`config.mk`:
```
export PLATFORM = asap7
export DESIGN_NAME = coin_input_conditioner_flat
export DESIGN_NICKNAME = d
export VERILOG_FILES = /design/src/rtl/coin_input_conditioner_pkg.sv /design/src/rtl/coin_input_conditioner_if.sv /design/src/rtl/coin_input_conditioner_debounce.sv /design/src/rtl/coin_input_conditioner.sv /design/src/flat_wrapper.sv
export SDC_FILE = /design/constraint.sdc
export NUM_CORES = 1
export LEC_CHECK = 0
export ABC_AREA = 1
export BUFFER_PORTS_ARGS = -buffer_cell BUFx2_ASAP7_75t_R
export CAP_MARGIN = 20
export CORE_UTILIZATION = 40
export CORNER = TC
export CTS_CLUSTER_DIAMETER = 40
export DETAILED_ROUTE_END_ITERATION = 7
export HOLD_SLACK_MARGIN = 8.0
export PLACE_DENSITY = 0.63
export SYNTH_ARGS = -nofsm -noshare
export SYNTH_HDL_FRONTEND = slang
export SYNTH_SLANG_ARGS = --single-unit
```
`constraint.sdc`:
```
# times in ps, capacitances in fF
create_clock -name clk -period 720 [get_ports clk]
set_input_delay 108 -clock clk [delete_from_list [all_inputs] [get_ports clk]]
set_output_delay 108 -clock clk [all_outputs]
set_load 5 [all_outputs]
```
`src/rtl/coin_input_conditioner_pkg.sv`:
```
`default_nettype none
// ============================================================================
// Module      : coin_pkg
// Description : Shared channel-state encoding and default timing constants
//               for the coin input conditioner.
// Revision    : 1.0 - initial release
// ============================================================================
package coin_pkg;

    localparam int unsigned c_DEBOUNCE_CYCLES = 4;
    localparam int unsigned c_STUCK_CYCLES    = 64;
    localparam int unsigned c_CNT_W           = 7;

    typedef logic [2:0] chan_state_t;

    localparam chan_state_t c_ST_IDLE         = 3'd0;
    localparam chan_state_t c_ST_PRESS_WAIT   = 3'd1;
    localparam chan_state_t c_ST_PRESSED      = 3'd2;
    localparam chan_state_t c_ST_RELEASE_WAIT = 3'd3;
    localparam chan_state_t c_ST_STUCK        = 3'd4;

endpackage : coin_pkg
`default_nettype wire

```
`src/rtl/coin_input_conditioner_if.sv`:
```
`default_nettype none
// ============================================================================
// Module      : coin_input_conditioner_if
// Description : Raw coin switch levels in, clean nb/db pulses and stuck out.
// Revision    : 1.0 - initial release
// ============================================================================
interface coin_input_conditioner_if;

    logic nickel_in;
    logic dime_in;
    logic nb;
    logic db;
    logic stuck;

    modport master (
        output nickel_in,
        output dime_in,
        input  nb,
        input  db,
        input  stuck
    );

    modport slave (
        input  nickel_in,
        input  dime_in,
        output nb,
        output db,
        output stuck
    );

endinterface : coin_input_conditioner_if
`default_nettype wire

```
`src/rtl/coin_input_conditioner_debounce.sv`:
```
`default_nettype none
// ============================================================================
// Module      : coin_debounce_channel
// Description : 2-flop synchroniser, debounce FSM and saturating counter for
//               one coin switch; emits a one-cycle accept per press.
// Revision    : 1.0 - initial release
// ============================================================================
module coin_debounce_channel
    import coin_pkg::*;
#(
    parameter int unsigned DEBOUNCE_CYCLES = c_DEBOUNCE_CYCLES,
    parameter int unsigned STUCK_CYCLES    = c_STUCK_CYCLES,
    parameter int unsigned CNT_W           = c_CNT_W
) (
    input  wire  clk,
    input  wire  rst,
    input  wire  i_raw,
    output logic o_accept,
    output logic o_stuck
);

    localparam logic [CNT_W-1:0] c_DEB_LAST   = CNT_W'(DEBOUNCE_CYCLES - 1);
    localparam logic [CNT_W-1:0] c_STUCK_LAST = CNT_W'(STUCK_CYCLES - 1);
    localparam logic [CNT_W-1:0] c_ONE        = CNT_W'(1);

    logic [1:0]       r_sync;
    chan_state_t      r_state;
    logic [CNT_W-1:0] r_cnt;
    logic             r_accept;

    chan_state_t      w_state_nxt;
    logic [CNT_W-1:0] w_cnt_nxt;
    logic [CNT_W-1:0] w_cnt_inc;
    logic             w_accept_nxt;
    logic             w_sync;

    assign w_sync    = r_sync[1];
    assign w_cnt_inc = (r_cnt == '1) ? r_cnt : r_cnt + c_ONE;

    always_comb begin
        w_state_nxt  = r_state;
        w_cnt_nxt    = r_cnt;
        w_accept_nxt = 1'b0;
        case (r_state)
            c_ST_IDLE: begin
                if (w_sync) begin
                    w_state_nxt = c_ST_PRESS_WAIT;
                    w_cnt_nxt   = c_ONE;
                end
            end
            c_ST_PRESS_WAIT: begin
                if (!w_sync) begin
                    w_state_nxt = c_ST_IDLE;
                    w_cnt_nxt   = '0;
                end else if (r_cnt == c_DEB_LAST) begin
                    w_state_nxt  = c_ST_PRESSED;
                    w_cnt_nxt    = '0;
                    w_accept_nxt = 1'b1;
                end else begin
                    w_cnt_nxt = w_cnt_inc;
                end
            end
            c_ST_PRESSED: begin
                if (!w_sync) begin
                    w_state_nxt = c_ST_RELEASE_WAIT;
                    w_cnt_nxt   = c_ONE;
                end else if (r_cnt == c_STUCK_LAST) begin
                    w_state_nxt = c_ST_STUCK;
                    w_cnt_nxt   = '0;
                end else begin
                    w_cnt_nxt = w_cnt_inc;
                end
            end
            c_ST_RELEASE_WAIT: begin
                // A bounce back high re-enters PRESSED, so no second accept.
                if (w_sync) begin
                    w_state_nxt = c_ST_PRESSED;
                    w_cnt_nxt   = '0;
                end else if (r_cnt == c_DEB_LAST) begin
                    w_state_nxt = c_ST_IDLE;
                    w_cnt_nxt   = '0;
                end else begin
                    w_cnt_nxt = w_cnt_inc;
                end
            end
            c_ST_STUCK: begin
                if (!w_sync) begin
                    w_state_nxt = c_ST_RELEASE_WAIT;
                    w_cnt_nxt   = c_ONE;
                end
            end
            default: begin
                w_state_nxt = c_ST_IDLE;
                w_cnt_nxt   = '0;
            end
        endcase
    end

    always_ff @(posedge clk or negedge rst) begin
        if (!rst) begin
            r_sync   <= 2'b00;
            r_state  <= c_ST_IDLE;
            r_cnt    <= '0;
            r_accept <= 1'b0;
        end else begin
            r_sync   <= {r_sync[0], i_raw};
            r_state  <= w_state_nxt;
            r_cnt    <= w_cnt_nxt;
            r_accept <= w_accept_nxt;
        end
    end

    assign o_accept = r_accept;
    assign o_stuck  = (r_state == c_ST_STUCK);

endmodule : coin_debounce_channel
`default_nettype wire

```
`src/rtl/coin_input_conditioner.sv`:
```
`default_nettype none
// ============================================================================
// Module      : coin_input_conditioner
// Description : Two debounced coin channels plus arbitration so nb and db
//               never pulse in the same cycle.
// Revision    : 1.0 - initial release
// ============================================================================
module coin_input_conditioner
    import coin_pkg::*;
#(
    parameter int unsigned DEBOUNCE_CYCLES = c_DEBOUNCE_CYCLES,
    parameter int unsigned STUCK_CYCLES    = c_STUCK_CYCLES,
    parameter int unsigned CNT_W           = c_CNT_W
) (
    input wire                     clk,
    input wire                     rst,
    coin_input_conditioner_if.slave bus
);

    logic w_nickel_accept;
    logic w_dime_accept;
    logic w_nickel_stuck;
    logic w_dime_stuck;

    logic r_nb;
    logic r_db;
    logic r_pending;

    coin_debounce_channel #(
        .DEBOUNCE_CYCLES (DEBOUNCE_CYCLES),
        .STUCK_CYCLES    (STUCK_CYCLES),
        .CNT_W           (CNT_W)
    ) u_nickel (
        .clk      (clk),
        .rst      (rst),
        .i_raw    (bus.nickel_in),
        .o_accept (w_nickel_accept),
        .o_stuck  (w_nickel_stuck)
    );

    coin_debounce_channel #(
        .DEBOUNCE_CYCLES (DEBOUNCE_CYCLES),
        .STUCK_CYCLES    (STUCK_CYCLES),
        .CNT_W           (CNT_W)
    ) u_dime (
        .clk      (clk),
        .rst      (rst),
        .i_raw    (bus.dime_in),
        .o_accept (w_dime_accept),
        .o_stuck  (w_dime_stuck)
    );

    // Nickel wins a tie; the dime is deferred by exactly one cycle.
    always_ff @(posedge clk or negedge rst) begin
        if (!rst) begin
            r_nb      <= 1'b0;
            r_db      <= 1'b0;
            r_pending <= 1'b0;
        end else begin
            r_nb      <= w_nickel_accept;
            r_db      <= (w_dime_accept & ~w_nickel_accept) | r_pending;
            r_pending <= w_dime_accept & w_nickel_accept;
        end
    end

    assign bus.nb    = r_nb;
    assign bus.db    = r_db;
    assign bus.stuck = w_nickel_stuck | w_dime_stuck;

endmodule : coin_input_conditioner
`default_nettype wire
```
`src/flat_wrapper.sv`:
```
// flat-port wrapper written by rule: the top's interface ports become plain ports
module coin_input_conditioner_flat import coin_pkg::*;
#(
    parameter int unsigned DEBOUNCE_CYCLES = c_DEBOUNCE_CYCLES,
    parameter int unsigned STUCK_CYCLES    = c_STUCK_CYCLES,
    parameter int unsigned CNT_W           = c_CNT_W
)
  (clk, rst, bus_nickel_in, bus_dime_in, bus_nb, bus_db, bus_stuck);
  coin_input_conditioner_if bus_i ();
  input wire clk;
  input wire rst;
  input wire logic [$bits(bus_i.nickel_in)-1:0] bus_nickel_in;
  input wire logic [$bits(bus_i.dime_in)-1:0] bus_dime_in;
  output wire logic [$bits(bus_i.nb)-1:0] bus_nb;
  output wire logic [$bits(bus_i.db)-1:0] bus_db;
  output wire logic [$bits(bus_i.stuck)-1:0] bus_stuck;
  assign bus_i.nickel_in = bus_nickel_in;
  assign bus_i.dime_in = bus_dime_in;
  assign bus_nb = bus_i.nb;
  assign bus_db = bus_i.db;
  assign bus_stuck = bus_i.stuck;
  coin_input_conditioner #(.DEBOUNCE_CYCLES(DEBOUNCE_CYCLES), .STUCK_CYCLES(STUCK_CYCLES), .CNT_W(CNT_W)) u_core (.clk(clk), .rst(rst), .bus(bus_i));
endmodule
```
==> results.ini, run 1 <==
[cts]
path_clk_slew_ps = 32
clock-root-buffer = BUFx2
cts_setup_buffers = 0
cts_inserted_buffers = 5
numClockSinks = 29
cts-resized-gates = 0
cts_hold_buf = 0
cts-htree-levels = 2
cts_tree = built
clk_latency_ps = 51
cts_buffer_depth = 2

[timing]
finalSetupViolCount = 0
finClkSkew_ps = 5.61
hold_viol_final = 0
finalCriticalPeriod_ps = 349
rsz0062_at_grt = false
max_freq_mhz = 2870
tightest_slew_ps = 126
slew_violations = 0
setup_tns_ps = 0
layout_setup_ws_ps = 371
period_share_pct = 48.5
max_slew_margin_pct = 60.5

[global_routing]
grt_pass1_wl_um = 696
grt_pass1_vias = 1565
grt_max_degree = 30
grt_usage_pct = 5.29
grt_overflow = 0

[critical_path]
endpoint_kind = output pin
slowest_stage = DFFASRHQNx1
path_cells = INVx4, AND3x1, AO21x1, BUFx2
start_kind = flip-flop
critPathMaxStageDelay_ps = 92
critPathMaxFanout = 4
arrival_ps = 241
crit_type = flip-flop to output pin
crit_required_ps = 612

[die]
die_height_um = 10.2
start_util_pct = 40.9
pin_count = 7
rows = 30
core_region_area_um2 = 66.5
fp.dieArea_um2 = 105
die_width_um = 10.2

[route]
drc_errors = 0
viasPerCell = 5.62
vias = 1634
final_antenna_net_count = 0
firstDrtPassIters = 3
routed_wirelength_um = 394
routedWlPerCell_um = 1.35
dr.first_iter.drc_count = 27

[pwr]
pwr-share-seq_pct = 29.0
p_switching_mw = 0.102
ir_drop_uv = 1510
p_int_mw = 0.108
p_sw_share_pct = 48.6
pwr-share-comb_pct = 53.5
powerDensity_nw_per_um2 = 6680
p_leak_nw = 21.0
pwr-share-clk_pct = 17.5
totalPowerFinal_mw = 0.210

[cells_and_area]
stdcell_area_um2 = 31.5
diodes = 0
syn2layout_area_growth_pct = 15.7
final_nets = 234
layout-drive-gt1-share_pct = 29.0
mostFrequentLayoutCells = DFFASRHQNx1 (29), TIEHIx1 (29), NOR2x1 (20), INVx1 (19)
fin_util_pct = 47.3
fillers = 353

[synthesis]
syn_area_um2 = 27.2
synth_top_cell_by_area = DFFASRHQNx1
synth.area.top_cells = DFFASRHQNx1 (40%), OAI21x1 (6.9%), NOR2x1 (6.4%)
yosys.area.top_type_share_pct = 40.4
synth.ff_latch_count = 29
yosysUniqueCellTypes = 28
yosys_warnings = 1
syn_inst = 189
ys_seq_area_share_pct = 40.4
avgSynthCellArea_um2 = 0.144

[run_status]
status = finished, final reports clean

[flow_run]
cap_violations = 0

[place]
detailedPlace.worstSlack_ps = 431
port_buffers = 6
dp_hpwl_um = 315
placed_cell_area_um2 = 30.6
gp_congestion = 0.505

[hold_path]
holdCritPathClass = flip-flop to flip-flop

==> power by group through the flow <==
stage	sequential (mW)	combinational, mW	clock (mW)
after global routing	0.0618	0.118	0.0392
after floorplan	0.0608	0.102	0
after detailed placement	0.0623	0.113	0
after global placement	0.0620	0.113	0
final	0.0609	0.113	0.0369
after CTS	0.0611	0.114	0.0376
==> worst paths after layout <==
check / from / endpoint / slack [ps] / cells past startpoint
max in group asynchronous: rst / u_core.u_nickel.r_sync[0]$_DFF_PN0_ / 617 / 1
worst max register to register: u_core.u_dime.r_state[2]$_DFFE_PN0P_ / u_core.u_dime.r_state[0]$_DFFE_PN0P_ / 452 / 7
worst max-delay path: u_core.u_dime.r_state[2]$_DFFE_PN0P_ / bus_stuck / 371 / 4
min in group asynchronous: rst / u_core.u_nickel.r_cnt[4]$_DFFE_PN0P_ / 72 / 1
worst min register to register: u_core.u_nickel.r_sync[0]$_DFF_PN0_ / u_core.u_nickel.r_sync[1]$_DFF_PN0_ / 43 / 1
worst min-delay path: u_core.u_nickel.r_sync[0]$_DFF_PN0_ / u_core.u_nickel.r_sync[1]$_DFF_PN0_ / 43 / 1
==> routing by layer <==
| layer | vias up | part of all wire [%] | global-route usage [%] | routed length, um |
|---|---|---|---|---|
| M4 | 10 | 5.3 | 1.72 | 21 |
| M1 | 653 | - | - | - |
| M6 | 0 | 0 | 0 | 0 |
| M3 | 45 | 49 | 10.2 | 194 |
| M5 | 0 | 2.0 | 1.67 | 8 |
| M7 | - | 0 | 0 | 0 |
| M2 | 926 | 43 | 12.2 | 169 |
==> through the flow <==
stage	instances	hold WS, ps
global placement	283	47.4
CTS	291	45.0
finish	291	43.2
detailed placement	283	47.6
global route	291	46.3
floorplan	217	46.6
==> flip-flops by register name (all words and copies together) (netlist names) <==
register	cells
u_core.bus.db	1
u_core.bus.nb	1
u_core.r_pending	1
u_core.u_dime.o_accept	1
u_core.u_dime.r_cnt	7
u_core.u_dime.r_state	3
u_core.u_dime.r_sync	2
u_core.u_nickel.o_accept	1
u_core.u_nickel.r_cnt	7
u_core.u_nickel.r_state	3
u_core.u_nickel.r_sync	2
==> layout make-up <==
| cell class | instances | area, um^2 | share of cell area, % |
|---|---|---|---|
| clock buffer | 7 | 0.773 | 2.46 |
| clock inverter | 1 | 0.0875 | 0.278 |
| inverter | 29 | 1.50 | 4.77 |
| multi-input combinational | 130 | 14.7 | 46.6 |
| sequential | 29 | 11.0 | 34.9 |
| tap | 60 | 1.75 | 5.56 |
| tie | 29 | 1.27 | 4.03 |
| timing repair buffer | 6 | 0.437 | 1.39 |
==> critical path, delay by kind of cell, from the launching register on <==
family | cells | cell delay (ps)
AOI/OAI and AO/OA | 1 | 17
buffers and inverters | 2 | 49
DFF | 1 | 92
and+or+nand+nor | 1 | 30
==> synthesized netlist by cell type <==
cell type / count
AO21x1: 8
OR2x2: 1
AND4x1: 1
OAI22x1: 3
NAND3x1: 5
OA21x2: 6
AND3x2: 1
NAND2x1: 16
NOR2x1: 20
NOR2x2: 10
XOR2x2: 2
INVx4: 1
INVx1: 19
DFFASRHQNx1: 29
OAI21x1: 16
AOI211x1: 2
INVx2: 5
NAND2x2: 8
OA211x2: 1
NAND3x2: 2
AOI21x1: 7
AOI22x1: 1
AND2x2: 12
OR3x1: 2
TIEHIx1: 1
AND3x1: 5
INVx3: 4
XNOR2x1: 1
==> cell families after synthesis <==
group	synth area share, %
AND/OR/NAND/NOR	33.5
AO/OA/AOI/OAI	18.6
flip-flops	40.4
buffers and inverters	5.52
XOR/XNOR	1.82
other	0.161
No activity file was read; power rests on OpenSTA's default activity.
==> run 2: changes to the inputs <==
- ABC_AREA: 1 -> 0
- PLACE_DENSITY: 0.63 -> 0.65
- clock period: 720 -> 300 ps (I/O delays scaled with it)
==> run 2 against run 1 <==
Combinational power rose by 100%. Sequential power increased by 130%. Sequential share of layout area increased by 3.6 points. Area after synthesis fell by 12%. Register-to-register slack lost 430 ps. Routed wire length is 2.8% lower. Cell count down 6.9%. Final area fell by 9.3%. Utilization grew 1.9 points. Highest routed layer unchanged. First-iteration DRC count increased by 26%.
==> results.ini, run 2 <==
[run_status]
status = finished, final reports clean  ; unchanged

[die]
rows = 28  ; was 30
die_height_um = 9.72  ; was 10.2 um
die_width_um = 9.72  ; was 10.2 um
fp.dieArea_um2 = 94.6  ; was 105 um^2
start_util_pct = 41.2  ; was 40.9%
core_region_area_um2 = 58.0  ; was 66.5 um^2
pin_count = 7  ; unchanged

[timing]
hold_viol_final = 0  ; unchanged
max_slew_margin_pct = 59.8  ; was 60.5%
max_freq_mhz = 3540
period_share_pct = 94.3
setup_tns_ps = 0  ; unchanged
finClkSkew_ps = 4.68  ; was 5.61 ps
slew_violations = 0  ; unchanged
finalSetupViolCount = 0  ; unchanged
finalCriticalPeriod_ps = 283
tightest_slew_ps = 129  ; was 126 ps
rsz0062_at_grt = false  ; unchanged

[synthesis]
synth_top_cell_by_area = DFFASRHQNx1  ; unchanged
synth.ff_latch_count = 29  ; unchanged
synth_common_cells = DFFASRHQNx1 (29), INVx1 (25), AND3x1 (10)  ; was DFFASRHQNx1 (29), NOR2x1 (20), INVx1 (19)
synth_compound_area_share_pct = 20.0  ; was 18.6%
syn_area_um2 = 23.9  ; was 27.2 um^2
synth_adder_area_share_pct = 0  ; unchanged
synth-main-ff-cell = DFFASRHQNx1  ; unchanged
synth_comb_area_leader = simple AND/OR/NAND/NOR gates  ; unchanged
yosysUniqueCellTypes = 34  ; was 28
yosys_warnings = 1  ; unchanged
synth.area.top_cells = DFFASRHQNx1 (46%), INVx1 (4.6%), OAI21x1 (3.9%)  ; was DFFASRHQNx1 (40%), OAI21x1 (6.9%), NOR2x1 (6.4%)
synth-xor-area-share_pct = 3.42  ; was 1.82%
yosys.area_share.simple_pct = 24.1  ; was 33.5%
yosys.area.top_type_share_pct = 46.1  ; was 40.4%
syn_inst = 165  ; was 189
async_flop_share_pct = 100  ; unchanged
synth.most_common_cell = DFFASRHQNx1  ; unchanged
avgSynthCellArea_um2 = 0.145  ; was 0.144 um^2
ys_seq_area_share_pct = 46.1  ; was 40.4%

[pwr]
powerDensity_nw_per_um2 = 15300  ; was 6680 nW/um^2
pwr-share-clk_pct = 15.9  ; was 17.5%
p_switching_mw = 0.188  ; was 0.102 mW
pwr-share-comb_pct = 52.6  ; was 53.5%
ir_drop_uv = 3640  ; was 1510 uV
pwr-share-seq_pct = 31.6  ; was 29.0%
p_sw_share_pct = 43.1  ; was 48.6%
p_int_mw = 0.248  ; was 0.108 mW
p_leak_nw = 18.5  ; was 21.0 nW

[cts]
cts_inserted_buffers = 5  ; unchanged
clk_latency_ps = 49  ; was 51 ps
clock-root-buffer = BUFx2  ; unchanged
path_clk_slew_ps = 28  ; was 32 ps
numClockSinks = 29  ; unchanged
cts_buffer_depth = 2  ; unchanged
cts_tree = built  ; unchanged
cts-htree-levels = 2  ; unchanged

[place]
port_buffers = 6  ; unchanged
dp.cells = 260  ; was 283
dp_hpwl_um = 275  ; was 315 um
gp_congestion = 0.531  ; was 0.505

[critical_path]
reg2regPathDepth = 5  ; was 7
crit_type = flip-flop to output pin  ; unchanged
rr_startpoint = u_core.u_dime.r_sync[1]$_DFF_PN0_  ; was u_core.u_dime.r_state[2]$_DFFE_PN0P_
crit_required_ps = 255  ; was 612 ps
critPathMaxFanout = 7  ; was 4
regToRegSetupSlack_ps = 23  ; was 452 ps
endpoint_kind = output pin  ; unchanged
rr_endpoint = u_core.u_dime.r_cnt[5]$_DFFE_PN0P_  ; was u_core.u_dime.r_state[0]$_DFFE_PN0P_
arrival_ps = 238  ; was 241 ps
start_kind = flip-flop  ; unchanged

[global_routing]
grt_overflow = 0  ; unchanged
grt_pass1_wl_um = 654  ; was 696 um
grt_pass1_vias = 1482  ; was 1,565
grt_usage_pct = 5.21  ; was 5.29%
grt_max_degree = 30  ; unchanged

[cells_and_area]
syn2layout_area_growth_pct = 19.6  ; was 15.7%
mostFrequentLayoutCells = DFFASRHQNx1 (29), TIEHIx1 (29), INVx1 (25), BUFx2 (16), AND3x1 (10)  ; was DFFASRHQNx1 (29), TIEHIx1 (29), NOR2x1 (20), INVx1 (19)
top_regs = u_core.u_dime.r_cnt x7, u_core.u_nickel.r_cnt x7  ; unchanged
final_nets = 219  ; was 234
fin_cells = 271  ; was 291
fillers = 322  ; was 353
layout-drive-gt1-share_pct = 25.6  ; was 29.0%
diodes = 0  ; unchanged

[hold_path]
holdCritPathClass = primary input to async pin  ; was flip-flop to flip-flop

[route]
drc_errors = 0  ; unchanged
firstDrtPassIters = 3  ; unchanged
vias = 1651  ; was 1,634
viasPerCell = 6.09  ; was 5.62
routedWlPerCell_um = 1.41  ; was 1.35 um
final_antenna_net_count = 0  ; unchanged
dr.first_iter.drc_count = 34  ; was 27
routed_wirelength_um = 383  ; was 394 um

[flow_run]
cap_violations = 0  ; unchanged

[run 2: changes by cell type in the layout (fill, tap and decap cells not counted), sizes merged, moves of 8 or more]
| cell | previous run | this run |
|---|---|---|
| OAI21 | 16 | 8 |
| BUF | 13 | 26 |
| NOR2 | 30 | 7 |
| NAND2 | 24 | 8 |
[run 2: per-layer routing]
| metal | share of wire (%) | routed length [um] | GRT usage [%] | up-vias |
|---|---|---|---|---|
| M4 | 5.7 | 22 | 1.56 | 8 |
| M1 | - | - | - | 641 |
| M5 | 2.1 | 8 | 1.80 | 0 |
| M3 | 48 | 183 | 9.77 | 59 |
| M7 | 0 | 0 | 0 | - |
| M2 | 44 | 168 | 12.3 | 943 |
| M6 | 0 | 0 | 0 | 0 |
[run 2: cell type report]
class                      count  area, um^2  share of cell area (%)
clock buffer                   7       0.612                    2.15
tap                           56        1.63                    5.72
tie                           29        1.27                    4.45
multi-input combinational    105        11.4                    39.8
timing repair buffer          19        1.52                    5.31
inverter                      26        1.15                    4.04
sequential                    29        11.0                    38.5
[run 2: power groups by stage]
stage | Sequential (mW) | Combinational, mW | Clock [mW]
6_report | 0.138 | 0.229 | 0.0692
5_1_grt | 0.139 | 0.240 | 0.0734
4_1_cts | 0.137 | 0.228 | 0.0708
3_5_place_dp | 0.140 | 0.226 | 0
3_3_place_gp | 0.140 | 0.227 | 0
2_1_floorplan | 0.132 | 0.199 | 0
[run 2: worst max-delay path, stage by stage (launching register included)]
cell,delay (ps)
DFFASRHQNx1,89
AND2x2,38
AO32x1,31
BUFx2,28
[run 2: stage by stage]
step	hold WS [ps]	cell area (um^2)	util [%]	setup WS, ps	total power, mW
finish	11.5	28.5	49.2	17.2	0.436
CTS	8.77	28.4	49.0	17.8	0.436
detailed placement	47.7	27.6	47.7	25.7	0.367
global route	14.9	28.5	49.2	11.4	0.453
floorplan	23.8	25.1	-	27.9	0.331
global placement	47.0	27.6	47.7	27.5	0.367
[run 2: cell families after synthesis]
kind of cell / after synthesis
buffers and inverters: 30
other: 1
flip-flops: 29
AND/OR/NAND/NOR: 60
XOR/XNOR: 5
AO/OA/AOI/OAI: 40
[run 2: what timing repair did]
item	4_1_cts	5_1_grt
endpoints found under the hold margin	2	2
gates resized for setup	0	0
hold buffers	2	2
setup buffers	0	0
[run 2: worst max-delay path by stage]
stage / depth (start not counted) / from / endpoint
3_5_place_dp: 5 / u_core.u_nickel.r_cnt[1]$_DFFE_PN0P_ / u_core.u_nickel.r_state[2]$_DFFE_PN0P_
6_report: 3 / u_core.u_dime.r_state[1]$_DFFE_PN0P_ / bus_stuck
2_1_floorplan: 5 / u_core.u_nickel.r_cnt[2]$_DFFE_PN0P_ / u_core.u_nickel.r_state[2]$_DFFE_PN0P_
5_1_grt: 4 / u_core.u_dime.r_state[2]$_DFFE_PN0P_ / bus_stuck
4_1_cts: 3 / u_core.u_dime.r_state[1]$_DFFE_PN0P_ / bus_stuck
3_3_place_gp: 5 / u_core.u_dime.r_cnt[1]$_DFFE_PN0P_ / u_core.u_dime.r_cnt[2]$_DFFE_PN0P_
==> run 3: changes to the inputs <==
- ABC_AREA: 0 -> unset
- PLACE_DENSITY: 0.65 -> 0.63
- clock period: 300 -> 335 ps (I/O delays scaled with it)
==> run 3 against run 2 <==
Sequential cell count did not move. Register-to-register slack improved by 25 ps. Non-clock buffer count fell by 11. Utilization is 1.2 points lower. Routed wire length down 2.6%. Sequential share of layout area up 0.97 points.
==> results.ini, run 3 (same netlist as run 2, synthesis figures left out) <==
[place]
gp_congestion = 0.528  ; was 0.531
dp_hpwl_um = 270  ; was 275 um
port_buffers = 6  ; unchanged

[pwr]
p_leak_nw = 17.4  ; was 18.5 nW
ir_drop_uv = 2940  ; was 3640 uV
powerDensity_nw_per_um2 = 14000  ; was 15,300 nW/um^2

[route]
vias = 1564  ; was 1,651
viasPerCell = 5.99  ; was 6.09
dr.first_iter.drc_count = 7  ; was 34
drc_errors = 0  ; unchanged
routedWlPerCell_um = 1.43  ; was 1.41 um
firstDrtPassIters = 4  ; was 3
final_antenna_net_count = 0  ; unchanged
routed_wirelength_um = 373  ; was 383 um

[global_routing]
grt_usage_pct = 5.13  ; was 5.21%
grt_pass1_vias = 1433  ; was 1,482
grt_overflow = 0  ; unchanged
grt_max_degree = 30  ; unchanged
grt_pass1_wl_um = 639  ; was 654 um

[die]
core_region_area_um2 = 58.0  ; unchanged
pin_count = 7  ; unchanged
fp.dieArea_um2 = 94.6  ; unchanged
die_width_um = 9.72  ; unchanged
die_height_um = 9.72  ; unchanged
rows = 28  ; unchanged
start_util_pct = 41.2  ; unchanged

[timing]
max_freq_mhz = 3450
finalCriticalPeriod_ps = 290
finalSetupViolCount = 0  ; unchanged
hold_viol_final = 0  ; unchanged
max_slew_margin_pct = 60.9  ; was 59.8%
setup_tns_ps = 0  ; unchanged
period_share_pct = 86.5
finClkSkew_ps = 4.21  ; was 4.68 ps
slew_violations = 0  ; unchanged
tightest_slew_ps = 125  ; was 129 ps
rsz0062_at_grt = false  ; unchanged
hold_ws_ps = 14.5  ; was 11.5 ps

[flow_run]
cap_violations = 0  ; unchanged

[cells_and_area]
mostFrequentLayoutCells = DFFASRHQNx1 (29), TIEHIx1 (29), INVx1 (25), BUFx2 (14), AND3x1 (10)  ; was DFFASRHQNx1 (29), TIEHIx1 (29), INVx1 (25), BUFx2 (16), AND3x1 (10)
regArea_um2 = 11.0  ; unchanged
multiInputGateArea_um2 = 11.4  ; unchanged
diodes = 0  ; unchanged
fin_util_pct = 48.0  ; was 49.2%
top_regs = u_core.u_dime.r_cnt x7, u_core.u_nickel.r_cnt x7  ; unchanged
final_nets = 208  ; was 219
layout-drive-gt1-share_pct = 22.0  ; was 25.6%
syn2layout_area_growth_pct = 16.6  ; was 19.6%
fillers = 346  ; was 322

[critical_path]
path_cells = AND2x2, AO32x1, BUFx2  ; unchanged
crit_required_ps = 285  ; was 255 ps
slowest_stage = DFFASRHQNx1  ; unchanged
endpoint_kind = output pin  ; unchanged
crit_type = flip-flop to output pin  ; unchanged
arrival_ps = 240  ; was 238 ps
critical_path.top_delay_family = flip-flops  ; unchanged
crit_buf_inv = 1  ; unchanged
critPathMaxStageDelay_ps = 90  ; was 89 ps
start_kind = flip-flop  ; unchanged
critPathMaxFanout = 7  ; unchanged

[cts]
clk_latency_ps = 50  ; was 49 ps
cts-htree-levels = 2  ; unchanged
clock-root-buffer = BUFx2  ; unchanged
cts-resized-gates = 0  ; unchanged
cts_hold_buf = 2  ; unchanged
cts_buffer_depth = 2  ; unchanged
path_clk_slew_ps = 29  ; was 28 ps
numClockSinks = 29  ; unchanged
cts_inserted_buffers = 5  ; unchanged
cts_tree = built  ; unchanged
cts_setup_buffers = 0  ; unchanged

[hold_path]
holdCritPathClass = primary input to flip-flop  ; was primary input to async pin

[run_status]
status = finished, final reports clean  ; unchanged

## run 3: cell type report
class	count	area share [%]
tie	29	4.56
inverter	26	4.14
clock buffer	8	3.04
multi-input combinational	105	40.8
tap	56	5.87
timing repair buffer	8	2.10
sequential	29	39.5
## run 3: per-stage QoR
stage | power, mW | worst slack, ps | instances | cell area, um^2
2_1_floorplan | 0.297 | 62.9 | 193 | 25.1
3_3_place_gp | 0.312 | 54.1 | 251 | 26.8
3_5_place_dp | 0.312 | 49.1 | 251 | 26.8
4_1_cts | 0.391 | 44.0 | 261 | 27.8
5_1_grt | 0.405 | 36.6 | 261 | 27.8
6_report | 0.390 | 45.1 | 261 | 27.8
## run 3: where the power goes
group	total, mW	internal [mW]	leakage, nW	switching, mW
sequential	0.133	0.0997	4.48	0.0333
clock	0.0780	0.0429	1.02	0.0351
combinational	0.179	0.0816	11.9	0.0978
total	0.390	0.224	17.4	0.166
## run 3: routing by layer
layer	GRT usage, %	wire (um)
M2	11.8	159
M5	1.54	7
M6	0	0
M4	2.02	24
M3	9.71	181
M7	0	0
## run 3: path summary, 6_finish.rpt
path | start | endpoint | slack (ps) | cells after the start
setup / recovery | u_core.u_dime.r_state[1]$_DFFE_PN0P_ | bus_stuck | 45 | 3
hold / removal | bus_nickel_in | u_core.u_nickel.r_sync[0]$_DFF_PN0_ | 15 | 2
setup reg to reg | u_core.u_nickel.r_cnt[2]$_DFFE_PN0P_ | u_core.u_nickel.r_state[2]$_DFFE_PN0P_ | 48 | 5
hold reg to reg | u_core.u_dime.r_sync[0]$_DFF_PN0_ | u_core.u_dime.r_sync[1]$_DFF_PN0_ | 43 | 1
max in group asynchronous | rst | u_core.u_nickel.r_cnt[6]$_DFFE_PN0P_ | 289 | 1
min in group asynchronous | rst | u_core.u_dime.r_cnt[5]$_DFFE_PN0P_ | 17 | 1
